File: config.mk
export PLATFORM = asap7
export DESIGN_NAME = divisor_sequencial
export DESIGN_NICKNAME = d
export VERILOG_FILES = /design/src/rtl/divisor_sequencial.sv
export SDC_FILE = /design/constraint.sdc
export NUM_CORES = 1
export LEC_CHECK = 0
export BUFFER_PORTS_ARGS = -buffer_cell BUFx4_ASAP7_75t_R
export CORE_AREA = 1 1 11 11.2
export CORNER = TC
export DETAILED_ROUTE_END_ITERATION = 10
export DIE_AREA = 0 0 12 12.2
export HOLD_SLACK_MARGIN = 3.0
export PLACE_DENSITY = 0.59
export SYNTH_ARGS = -nofsm -noshare
export SYNTH_HDL_FRONTEND = slang
export SYNTH_HIERARCHICAL = 1
export SYNTH_MINIMUM_KEEP_SIZE = 0
export SYNTH_SLANG_ARGS = --single-unit
export TNS_END_PERCENT = 100
File: constraint.sdc
# times in ps, capacitances in fF
create_clock -name clk -period 430 [get_ports clk]
set_clock_uncertainty 5 [all_clocks]
set_input_delay 129 -clock clk [delete_from_list [all_inputs] [get_ports clk]]
set_output_delay 129 -clock clk [all_outputs]
set_load 10 [all_outputs]
File: src/rtl/divisor_sequencial.sv
// divisor_sequencial: sequential restoring divider, one quotient bit per clock.
//   Divides a 2n-bit dividend by an n-bit divisor (unsigned).
//   Ports:
//     clk       rising-edge clock
//     reset     asynchronous active-high reset
//     init      start request, honoured in IDLE or DONE
//     A [2n]    dividend, captured on the start edge
//     B [n]     divisor, captured on the start edge
//     Q [n]     quotient   (valid while finish=1)
//     R [n]     remainder  (valid while finish=1)
//     finish    high in DONE
//     div_zero  divisor was zero
//     overflow  quotient would not fit in n bits
//   Internally split into a control unit (FSM + iteration counter) and a
//   datapath (working registers, subtractor, muxes).

// ---------------------------------------------------------------------------
// Control unit: sequences load -> check -> n iterations -> done.
// ---------------------------------------------------------------------------
module divisor_sequencial_ctrl #(
  parameter int n = 8
) (
  input  logic i_clk,
  input  logic i_rst,
  input  logic i_init,
  input  logic i_rb_zero,
  input  logic i_rh_ge_rb,
  output logic o_load,
  output logic o_set_zero,
  output logic o_set_ovf,
  output logic o_iter,
  output logic o_finish
);
  localparam int CW = $clog2(n + 1);

  typedef enum logic [1:0] {S_IDLE, S_CHECK, S_ITER, S_DONE} state_t;

  state_t        r_state, w_state_next;
  logic [CW-1:0] r_count, w_count_next;

  always_ff @(posedge i_clk or posedge i_rst) begin
    if (i_rst) begin
      r_state <= S_IDLE;
      r_count <= '0;
    end else begin
      r_state <= w_state_next;
      r_count <= w_count_next;
    end
  end

  always_comb begin
    w_state_next = r_state;
    w_count_next = r_count;
    o_load       = 1'b0;
    o_set_zero   = 1'b0;
    o_set_ovf    = 1'b0;
    o_iter       = 1'b0;
    case (r_state)
      S_IDLE, S_DONE: begin
        if (i_init) begin
          o_load       = 1'b1;
          w_state_next = S_CHECK;
        end
      end
      S_CHECK: begin
        if (i_rb_zero) begin
          o_set_zero   = 1'b1;
          w_state_next = S_DONE;
        end else if (i_rh_ge_rb) begin
          // High half already >= divisor: quotient needs more than n bits.
          o_set_ovf    = 1'b1;
          w_state_next = S_DONE;
        end else begin
          w_count_next = CW'(n);
          w_state_next = S_ITER;
        end
      end
      S_ITER: begin
        o_iter       = 1'b1;
        w_count_next = r_count - CW'(1);
        // Last quotient bit is produced on the edge the counter hits zero.
        if (r_count == CW'(1)) begin
          w_state_next = S_DONE;
        end
      end
      default: w_state_next = S_IDLE;
    endcase
  end

  assign o_finish = (r_state == S_DONE);
endmodule

// ---------------------------------------------------------------------------
// Datapath: RH:RL working pair, divisor register, trial subtractor, flags.
// ---------------------------------------------------------------------------
module divisor_sequencial_dp #(
  parameter int n = 8
) (
  input  logic           i_clk,
  input  logic           i_rst,
  input  logic           i_load,
  input  logic           i_set_zero,
  input  logic           i_set_ovf,
  input  logic           i_iter,
  input  logic [2*n-1:0] i_a,
  input  logic [n-1:0]   i_b,
  output logic           o_rb_zero,
  output logic           o_rh_ge_rb,
  output logic [n-1:0]   o_q,
  output logic [n-1:0]   o_r,
  output logic           o_div_zero,
  output logic           o_overflow
);
  logic [n-1:0] r_rh, r_rl, r_rb;
  logic         r_div_zero, r_overflow;

  // Shift {RH,RL} left by one; the bit leaving RH becomes the extra MSB of
  // the n+1-bit partial remainder so the trial subtraction cannot lose it.
  logic [n-1:0] w_sh_rh;
  logic [n:0]   w_partial;
  logic [n:0]   w_diff;
  logic         w_fits;

  assign w_sh_rh   = {r_rh[n-2:0], r_rl[n-1]};
  assign w_partial = {r_rh[n-1], w_sh_rh};
  assign w_diff    = w_partial - {1'b0, r_rb};
  assign w_fits    = (w_partial >= {1'b0, r_rb});

  always_ff @(posedge i_clk or posedge i_rst) begin
    if (i_rst) begin
      r_rh       <= '0;
      r_rl       <= '0;
      r_rb       <= '0;
      r_div_zero <= 1'b0;
      r_overflow <= 1'b0;
    end else if (i_load) begin
      r_rh       <= i_a[2*n-1:n];
      r_rl       <= i_a[n-1:0];
      r_rb       <= i_b;
      r_div_zero <= 1'b0;
      r_overflow <= 1'b0;
    end else if (i_set_zero) begin
      r_rl       <= '1;
      r_rh       <= '0;
      r_div_zero <= 1'b1;
    end else if (i_set_ovf) begin
      r_rl       <= '1;
      r_rh       <= '0;
      r_overflow <= 1'b1;
    end else if (i_iter) begin
      // Restore on a negative trial: keep the shifted value, quotient bit 0.
      r_rh <= w_fits ? w_diff[n-1:0] : w_sh_rh;
      r_rl <= {r_rl[n-2:0], w_fits};
    end
  end

  assign o_rb_zero  = (r_rb == '0);
  assign o_rh_ge_rb = (r_rh >= r_rb);
  assign o_q        = r_rl;
  assign o_r        = r_rh;
  assign o_div_zero = r_div_zero;
  assign o_overflow = r_overflow;
endmodule

// ---------------------------------------------------------------------------
// Top level
// ---------------------------------------------------------------------------
module divisor_sequencial #(
  parameter int n = 8
) (
  input  logic           clk,
  input  logic           reset,
  input  logic           init,
  input  logic [2*n-1:0] A,
  input  logic [n-1:0]   B,
  output logic [n-1:0]   Q,
  output logic [n-1:0]   R,
  output logic           finish,
  output logic           div_zero,
  output logic           overflow
);
  logic w_load, w_set_zero, w_set_ovf, w_iter;
  logic w_rb_zero, w_rh_ge_rb;

  divisor_sequencial_ctrl #(.n(n)) u_ctrl (
    .i_clk      (clk),
    .i_rst      (reset),
    .i_init     (init),
    .i_rb_zero  (w_rb_zero),
    .i_rh_ge_rb (w_rh_ge_rb),
    .o_load     (w_load),
    .o_set_zero (w_set_zero),
    .o_set_ovf  (w_set_ovf),
    .o_iter     (w_iter),
    .o_finish   (finish)
  );

  divisor_sequencial_dp #(.n(n)) u_dp (
    .i_clk      (clk),
    .i_rst      (reset),
    .i_load     (w_load),
    .i_set_zero (w_set_zero),
    .i_set_ovf  (w_set_ovf),
    .i_iter     (w_iter),
    .i_a        (A),
    .i_b        (B),
    .o_rb_zero  (w_rb_zero),
    .o_rh_ge_rb (w_rh_ge_rb),
    .o_q        (Q),
    .o_r        (R),
    .o_div_zero (div_zero),
    .o_overflow (overflow)
  );
endmodule

After elaboration in Yosys (flattened, before gate mapping)
Index checks and enable logic that the tools add are counted.

cells by class
  add/sub/neg operators = 2
  multiply operators = 0
  div/mod/pow operators = 0
  magnitude comparators = 2
  equal/unequal tests = 9
  shift operators = 0
  multiplexer cells = 30
  bitwise gates (word level) = 0
  reduce and logical (&&, ||, !) cells = 10

operators with widths
  kind                                              number
  2-to-1 mux 8 bit                                  9
  2-to-1 mux 1 bit                                  14
  >= comparator 9 x 8 -> 1 bit                      1
  >= comparator 8 bit                               1
  zero test 8 bit                                   1
  2-to-1 mux 4 bit                                  2
  one-hot mux 4 bit (2 select lines)                1
  subtractor 8 bit                                  1
  2-to-1 mux 2 bit                                  3
  != test 2 bit, second input constant              3
  one-hot mux 2 bit (3 select lines)                1
  nonzero test 2 bit                                3
  == test 2 bit, second input constant              2
  == test 4 x 1 -> 1 bit, second input constant     1
  != test 2 x 1 -> 1 bit, second input constant     2
  AND reduction 2 bit                               2
  nonzero test 4 bit                                1
  subtractor 4 x 1 -> 4 bit, second input constant  1
  AND reduction 3 bit                               1
  == test 2 x 1 -> 1 bit, second input constant     1
  zero test 2 bit                                   1
  OR reduction 2 bit                                1

word-level totals
  register bits after elaboration = 32
  latch bits = 0
  RAM bits = 0
  ROM bits = 0
  input port bits = 27
  word-level logic and storage cells = 60
  memories = 0

Logic depth before layout (Yosys ltp)
Gate-level depths: netlist of the first run.

  depth in word-level cells = 7
  depth in mapped cells = 14
  gate-level depth less buffers = 13

By module
The synthesis of the first run kept the hierarchy.

modules (own cells, without submodules)
  module                   times used  cells an instance  area an instance (µm²)
  divisor_sequencial_dp    1           221                28.956
  divisor_sequencial_ctrl  1           41                 5.759

Least setup slack after synthesis of the first run
Ideal clock, no wire load.

  path type = reg2reg
  start = register u_dp.r_rh[1] (netlist: u_dp/o_r[1])
  end = register u_dp.r_rh[0] (netlist: u_dp/o_r[0])
  library setup time = 18.8 ps
  arrival = 460.8 ps
  setup slack = -54.6 ps
  stages on the path, launching flop included = 14
  path through = DFFASRHQNx1 -> INVx1 -> NAND2x1 -> OA211x2 -> AO221x2 -> AO21x1 -> AO211x2 -> NAND2x1 -> AND4x2 -> OR3x1 -> NOR2x1 -> BUFx2 -> AOI22x1 -> OA21x2

on the way
  word-level cells in the longest chain between the ends = 7

RTL lines
  what                     RTL line  source
  start, declared          114       logic [n-1:0] r_rh, r_rl, r_rb;
  start signal, assigned   137       r_rh <= i_a[2*n-1:n];
  start signal, assigned   152       r_rh <= w_fits ? w_diff[n-1:0] : w_sh_rh;
  >= comparator 8 bit (*)  158       assign o_rh_ge_rb = (r_rh >= r_rb);
  named net w_rh_ge_rb     183       logic w_rb_zero, w_rh_ge_rb;
  2-to-1 mux 1 bit (*)     69        end else if (i_rh_ge_rb) begin
  2-to-1 mux 1 bit (*)     66        if (i_rb_zero) begin
  2-to-1 mux 1 bit (*)     58        case (r_state)
  named net w_set_ovf      182       logic w_load, w_set_zero, w_set_ovf, w_iter;
  2-to-1 mux 8 bit         146       end else if (i_set_ovf) begin
  2-to-1 mux 8 bit         142       end else if (i_set_zero) begin
  2-to-1 mux 8 bit         136       end else if (i_load) begin

Mark *: on every way through the listed nets, which the timed path passes. The rest lies on a longest branch. The select of a mux whose other input is x is not followed.
A chain may end at the register's enable or synchronous reset.

Worst setup path after layout of the first run
  start = register u_dp.r_rh[1] (netlist: u_dp/o_r[1])
  end = register u_dp.r_rh[7] (netlist: u_dp/o_r[7])

Same word-level chain as after synthesis.

==> results of run 1 <==
-- state kept, by name, indices dropped and copies added, names as in the netlist --
signal           cells
u_ctrl/r_count       4
u_ctrl/r_state       2
u_dp/o_div_zero      1
u_dp/o_overflow      1
u_dp/o_q             8
u_dp/o_r             8
u_dp/r_rb            8
-- stage by stage --
stage,cells,setup slack (ps)
2_1_floorplan,292,-13.5
3_3_place_gp,419,3.28
3_5_place_dp,419,-3.64
4_1_cts,426,1.29
5_1_grt,429,-4.97
6_report,429,3.59
-- cells in the mapped netlist, types with 3 or more instances --
cell type     n  area (um^2)
OR3x1         9        0.787
AO22x1        3        0.394
OA211x2       7        0.816
AO21x1       29         2.54
BUFx6f        3        0.437
BUFx2         5        0.365
MAJx2         5        0.656
DFFASRHQNx1  32         12.1
AO221x2       3        0.481
AND4x1        6        0.612
INVx1        39         1.71
XNOR2x2      13         2.08
NAND2x1      20         1.75
AND5x1        3        0.350
AO21x2        4        0.408
AND2x2        9        0.787
AND3x1        6        0.525
OA21x2       31         3.16
-- worst register-to-register path, stage by stage (launching register included) --
cell	delay, ps
DFFASRHQNx1	74
BUFx6f	27
INVx3	8
NAND2x1	7
OA211x2	34
AO221x2	35
AO21x1	22
AO211x2	26
NAND2x2	15
AND4x2	39
OR3x2	27
OR3x1	20
AND2x2	22
AO32x1	27
AO31x2	25
-- cells by family (layout without fill, tap and decap cells) --
logic type / Yosys count / count (layout) / share of synthesized area [%]
AOI/OAI and AO/OA: 92 / 92 / 29.9
xor gates and xnor gates: 15 / 15 / 6.97
adders and majority gates: 6 / 6 / 2.48
buffers and inverters: 52 / 115 / 8.61
DFF: 32 / 32 / 34.9
other: 2 / 32 / 0.252
and+or+nand+nor: 63 / 63 / 16.9
-- routing by layer --
layer,up-vias,wire [um]
M2,1556,340
M1,1058,-
M5,0,17
M6,0,0
M7,-,0
M3,130,383
M4,20,56
-- final cells by class --
class                      count  share of cell area [%]
clock buffer                   7                    1.44
inverter                      41                    4.30
multi-input combinational    176                    44.1
sequential                    32                    27.3
tap                           74                    4.85
tie                           32                    3.15
timing repair buffer          67                    14.9
-- worst paths after layout --
kind | startpoint | endpoint
worst max register to register | u_dp/o_r[1] | u_dp/o_r[7]
max in group asynchronous | reset | u_dp/o_q[7]
min in group asynchronous | reset | u_ctrl/r_count[0]
worst min register to register | u_dp/o_div_zero | u_dp/o_div_zero
worst min-delay path | u_dp/o_div_zero | u_dp/o_div_zero
worst max-delay path | u_dp/o_r[1] | u_dp/o_r[7]
-- what timing repair did --
action | in CTS | in global routing
gates resized for setup | 1 | 2
endpoints found under the setup margin | 11 | 13
pin swaps | 0 | 5
setup buffers | 0 | 3
==> results.md, run 1 <==
* CP required at 461 ps
* Die width at 12 um
* Hold Path Class: flop to flop
* Library cells used by synthesis at 44
* Vias in the first global route at 2,592
* Post-DP Area at 43.5 um^2
* Top_reg_cell synth: DFFASRHQNx1
* Commonest cells after routing, fill and taps aside: BUFx4, INVx1, DFFASRHQNx1, TIEHIx1, OA21x2
* GRT Overall Usage at 6.66%
* Die Y at 12.2 um
* Worst Hold Depth at 2
* DR vias at 2,764
* Setup crit end kind: flop
* Max Clk Rate at 2350 MHz
* Seq. cell area at 12.1 um^2
* Yosys warns at 34
* Vias per Instance at 6.44
* RSZ-0062 raised after global routing: yes
* Final GP Congestion at 0.566
* Kind of critical path: flop to flop
* Pin count of the biggest net entering global routing at 27
* Max incr delay on CP at 74 ps
* Slowest-stage cell, CP: DFFASRHQNx1
* Iter 0 DRT Violations at 63
* Final Cell Area at 44.5 um^2
* Port Buffers at 45
* Worst Hold Slack at 66.2 ps
* First-pass GRT wire length at 1.27 mm
* Top Usage Layer GRT: M2
* # IOs at 46
* DRT Wirelength at 797 um
* Fillers at 556
* Clock Latency Late Sink at 52 ps
* CTS tree: built
* Status: complete, no violations
* Final Max Tran Viols at 0
* Worst Setup Start Kind: flop
* Share of layout cells above drive strength 1 at 46.8%
* CTS Buffer Depth at 2
* CP max FO at 6
* Ant. Diodes at 0
* Routed WL per cell at 1.86 um
* # Max-Cap Violations at 0
* CP Cell Sequence: BUFx6f > INVx3 > NAND2x1 > OA211x2 > AO221x2 > AO21x1 > AO211x2 > NAND2x2 > AND4x2 > OR3x2 > OR3x1 > AND2x2 > AO32x1 > AO31x2
* Post-synthesis sequential area ratio at 34.9%
* Post-Syn Instances at 262
* Nets at 383
* Core box area at 99.3 um^2
* GR Util M3 at 13.4%
* P&R area growth vs syn at 28.1%
* Utilization after layout at 44.8%
* R2R Setup Slk at 4 ps
* Commonest non-fill, non-tap cell in the layout: BUFx4
* Reg2reg path depth at 14
* Clock slew at reported path FFs at 31 ps
* Std-Cell Rows at 37
* Buffers & Inverters on Critical Path at 2
* M2 GRT Util at 15.4%
* Minimum clock period at 426 ps
* Multi-input gate area at 19.6 um^2
* DRT Pass-1 Iters at 2
* M4 Use GR at 2.30%
* Root Driver: BUFx2
* Tcrit/Tclk final at 99.2%
* Setup TNS at 0 ps
* WP depth at 14
* Initial Util at 35.0%
* DP HPWL at 626 um
* Area of the mapped netlist at 34.7 um^2
* #FFs+latches synth at 32
* H-tree depth at 2
* Syn_area_per_cell at 0.133 um^2
* DIE AREA at 146 um^2
* Clock sinks at 32
* CTS Hold Bufs at 0
* Grt ovf at 0
* Crit path DAT at 457 ps
* Crit-path leading delay family: compound AO/OA/AOI/OAI gates
* Final ANT Viol Nets at 0
* Slew @ Worst Pin at 241 ps
* CTS Buf Count at 5
* Final hold vios at 0
* Final count of negative-setup-slack endpoints at 0
* Worst slew margin at 24.6%
* FFs w/ async S/R, synth at 100%
* DRC Markers at 0
Power of run 1 is not shown: default switching activity piles up to over one toggle a cycle in this logic, so the estimate is an artifact.
==> run 2: changes to the inputs <==
--- a/config.mk
+++ b/config.mk
@@ -5,13 +5,13 @@
 export SDC_FILE = /design/constraint.sdc
 export NUM_CORES = 1
 export LEC_CHECK = 0
-export BUFFER_PORTS_ARGS = -buffer_cell BUFx4_ASAP7_75t_R
 export CORE_AREA = 1 1 11 11.2
 export CORNER = TC
 export DETAILED_ROUTE_END_ITERATION = 10
 export DIE_AREA = 0 0 12 12.2
+export DONT_BUFFER_PORTS = 1
 export HOLD_SLACK_MARGIN = 3.0
-export PLACE_DENSITY = 0.59
+export PLACE_DENSITY = 0.54
 export SYNTH_ARGS = -nofsm -noshare
 export SYNTH_HDL_FRONTEND = slang
 export SYNTH_HIERARCHICAL = 1
==> run 2 against run 1 <==
Against the previous run:
- count of clock-buffer cells in the layout down 2
- fmax up 0.20%
- sequential share of layout area up 2.9 points
- critical path type unchanged
- largest cell class unchanged
==> results.md, run 2 (synthesis gave the netlist of run 1 again) <==
* Status: complete, no violations
* Port Buffers at 0 (-100%)
* Vias in the first global route at 2,372 (-8.5%)
* DP HPWL at 625 um (-0.24%)
* Die width at 12 um (unchanged)
* CTS Buf Count at 5 (unchanged)
* Nets at 343 (-10%)
* Tcrit/Tclk final at 99.0% (-0.20 points)
* P&R area growth vs syn at 16.0%
* R2R Setup Slk at 4 ps (about the same)
* Ant. Diodes at 0 (unchanged)
* Iter 0 DRT Violations at 93 (+48%)
* Reg2reg start: u_dp/o_r[1]
* Clock Latency Late Sink at 54 ps (+2 ps)
* Final count of negative-setup-slack endpoints at 0 (unchanged)
* H-tree depth at 2 (unchanged)
* M4 Use GR at 3.29% (+0.99 points)
* CP Launch Point: u_dp/o_r[1]
* CTS Buffer Depth at 2 (unchanged)
* # IOs at 46 (unchanged)
* DRT Pass-1 Iters at 3 (+1)
* M2 GRT Util at 15.0% (-0.36 points)
* Top Usage Layer GRT: M2
* CTS tree: built
* Std-Cell Rows at 37 (unchanged)
* Final GP Congestion at 0.563 (-0.53%)
* GRT Overall Usage at 6.68% (+0.022 points)
* Final ANT Viol Nets at 0 (unchanged)
* Initial Util at 35.0% (unchanged)
* Die Y at 12.2 um (unchanged)
* Minimum clock period at 426 ps (-0.849 ps)
* Pin count of the biggest net entering global routing at 27 (unchanged)
* Max Clk Rate at 2350 MHz (+0.20%)
* Worst Hold Slack at 54.1 ps (-12.1 ps)
* Routed WL per cell at 2.04 um (+9.9%)
* Vias per Instance at 6.55 (+1.6%)
* Commonest non-fill, non-tap cell in the layout: INVx1
* Clock sinks at 32 (unchanged)
* Hold Path Class: input port to async pin
* Setup TNS at 0 ps (unchanged)
* RSZ-0062 raised after global routing: yes
* DRC Markers at 0 (unchanged)
* DRT Wirelength at 796 um (-0.13%)
* Clock slew at reported path FFs at 39 ps (+8 ps)
* Share of layout cells above drive strength 1 at 40.2% (-6.6 points)
* DIE AREA at 146 um^2 (unchanged)
* Core box area at 99.3 um^2 (unchanged)
* # Max-Cap Violations at 0 (unchanged)
* GR Util M3 at 12.8% (-0.65 points)
* CP required at 463 ps (+3 ps)
* Post-DP Area at 39.1 um^2 (-10%)
* Slew @ Worst Pin at 233 ps (-7.70 ps)
* DR vias at 2,554 (-7.6%)
* Commonest cells after routing, fill and taps aside: INVx1, DFFASRHQNx1, TIEHIx1, OA21x2, AO21x1
* First-pass GRT wire length at 1.25 mm (-1.7%)
* Grt ovf at 0 (unchanged)
* Setup crit end kind: flop
* Worst slew margin at 27.0% (+2.4 points)
* Kind of critical path: flop to flop
* Final Max Tran Viols at 0 (unchanged)
* Worst Setup Start Kind: flop
* Root Driver: BUFx2
* CP max FO at 10 (+4)
* CP endpoint: u_dp/o_r[0]
* Reg2reg path depth at 14 (unchanged)
* Final Cell Area at 40.3 um^2 (-9.5%)
* Final hold vios at 0 (unchanged)
* Crit path DAT at 459 ps (+2 ps)
* FF-to-FF End: u_dp/o_r[0]
-- run 2: final cells by class --
class | instances | area (um^2)
sequential | 32 | 12.1
tie | 32 | 1.40
fill | 532 | 59.0
tap | 74 | 2.16
multi-input combinational | 176 | 19.6
clock inverter | 3 | 0.277
clock buffer | 5 | 0.365
timing repair buffer | 27 | 2.42
inverter | 41 | 1.91
-- run 2: worst min-delay path by stage --
stage / from / end
finish: reset / u_ctrl/r_count[3]
global route: reset / u_ctrl/r_count[3]
CTS: reset / u_ctrl/r_state[1]
detailed placement: u_dp/r_rb[7] / u_dp/r_rb[7]
global placement: u_ctrl/r_state[1] / u_ctrl/r_state[1]
floorplan: u_dp/r_rb[7] / u_dp/r_rb[7]
-- run 2: what timing repair did --
action / 4_1_cts / 5_1_grt
setup buffers: 1 / 4
setup endpoints to repair: 11 / 11
pin swaps: 0 / 3
resized for setup: 1 / 3
hold buffers: 0 / 0
-- run 2: through the flow --
step | util, % | worst slack [ps] | std cells
after floorplan | - | -13.5 | 292
after CTS | 40.1 | 5.37 | 386
after detailed placement | 39.4 | -4.22 | 377
final | 40.6 | 4.44 | 390
after global routing | 40.6 | -5.91 | 390
after global placement | 39.4 | 1.54 | 377
-- run 2: critical path, cell delays in order (launching register included) --
cell and delay (ps):
DFFASRHQNx1 72, BUFx3 28, INVx3 8, NAND2x1 7
OA211x2 34, AO221x2 36, AO21x1 22, AO211x2 26
NAND2x2 12, AND4x2 38, OR3x2 26, NOR2x1 25
BUFx6f 30, AOI22x1 15, OA21x2 23
-- run 2: metal layers --
metal | vias to the layer above | part of all wire (%) | routed length [um]
M1 | 980 | - | -
M2 | 1439 | 41 | 327
M3 | 111 | 45 | 361
M4 | 24 | 9.5 | 76
M5 | 0 | 3.8 | 30
M6 | 0 | 0 | 0
M7 | - | 0 | 0
Power of run 2 is left out for the same reason.
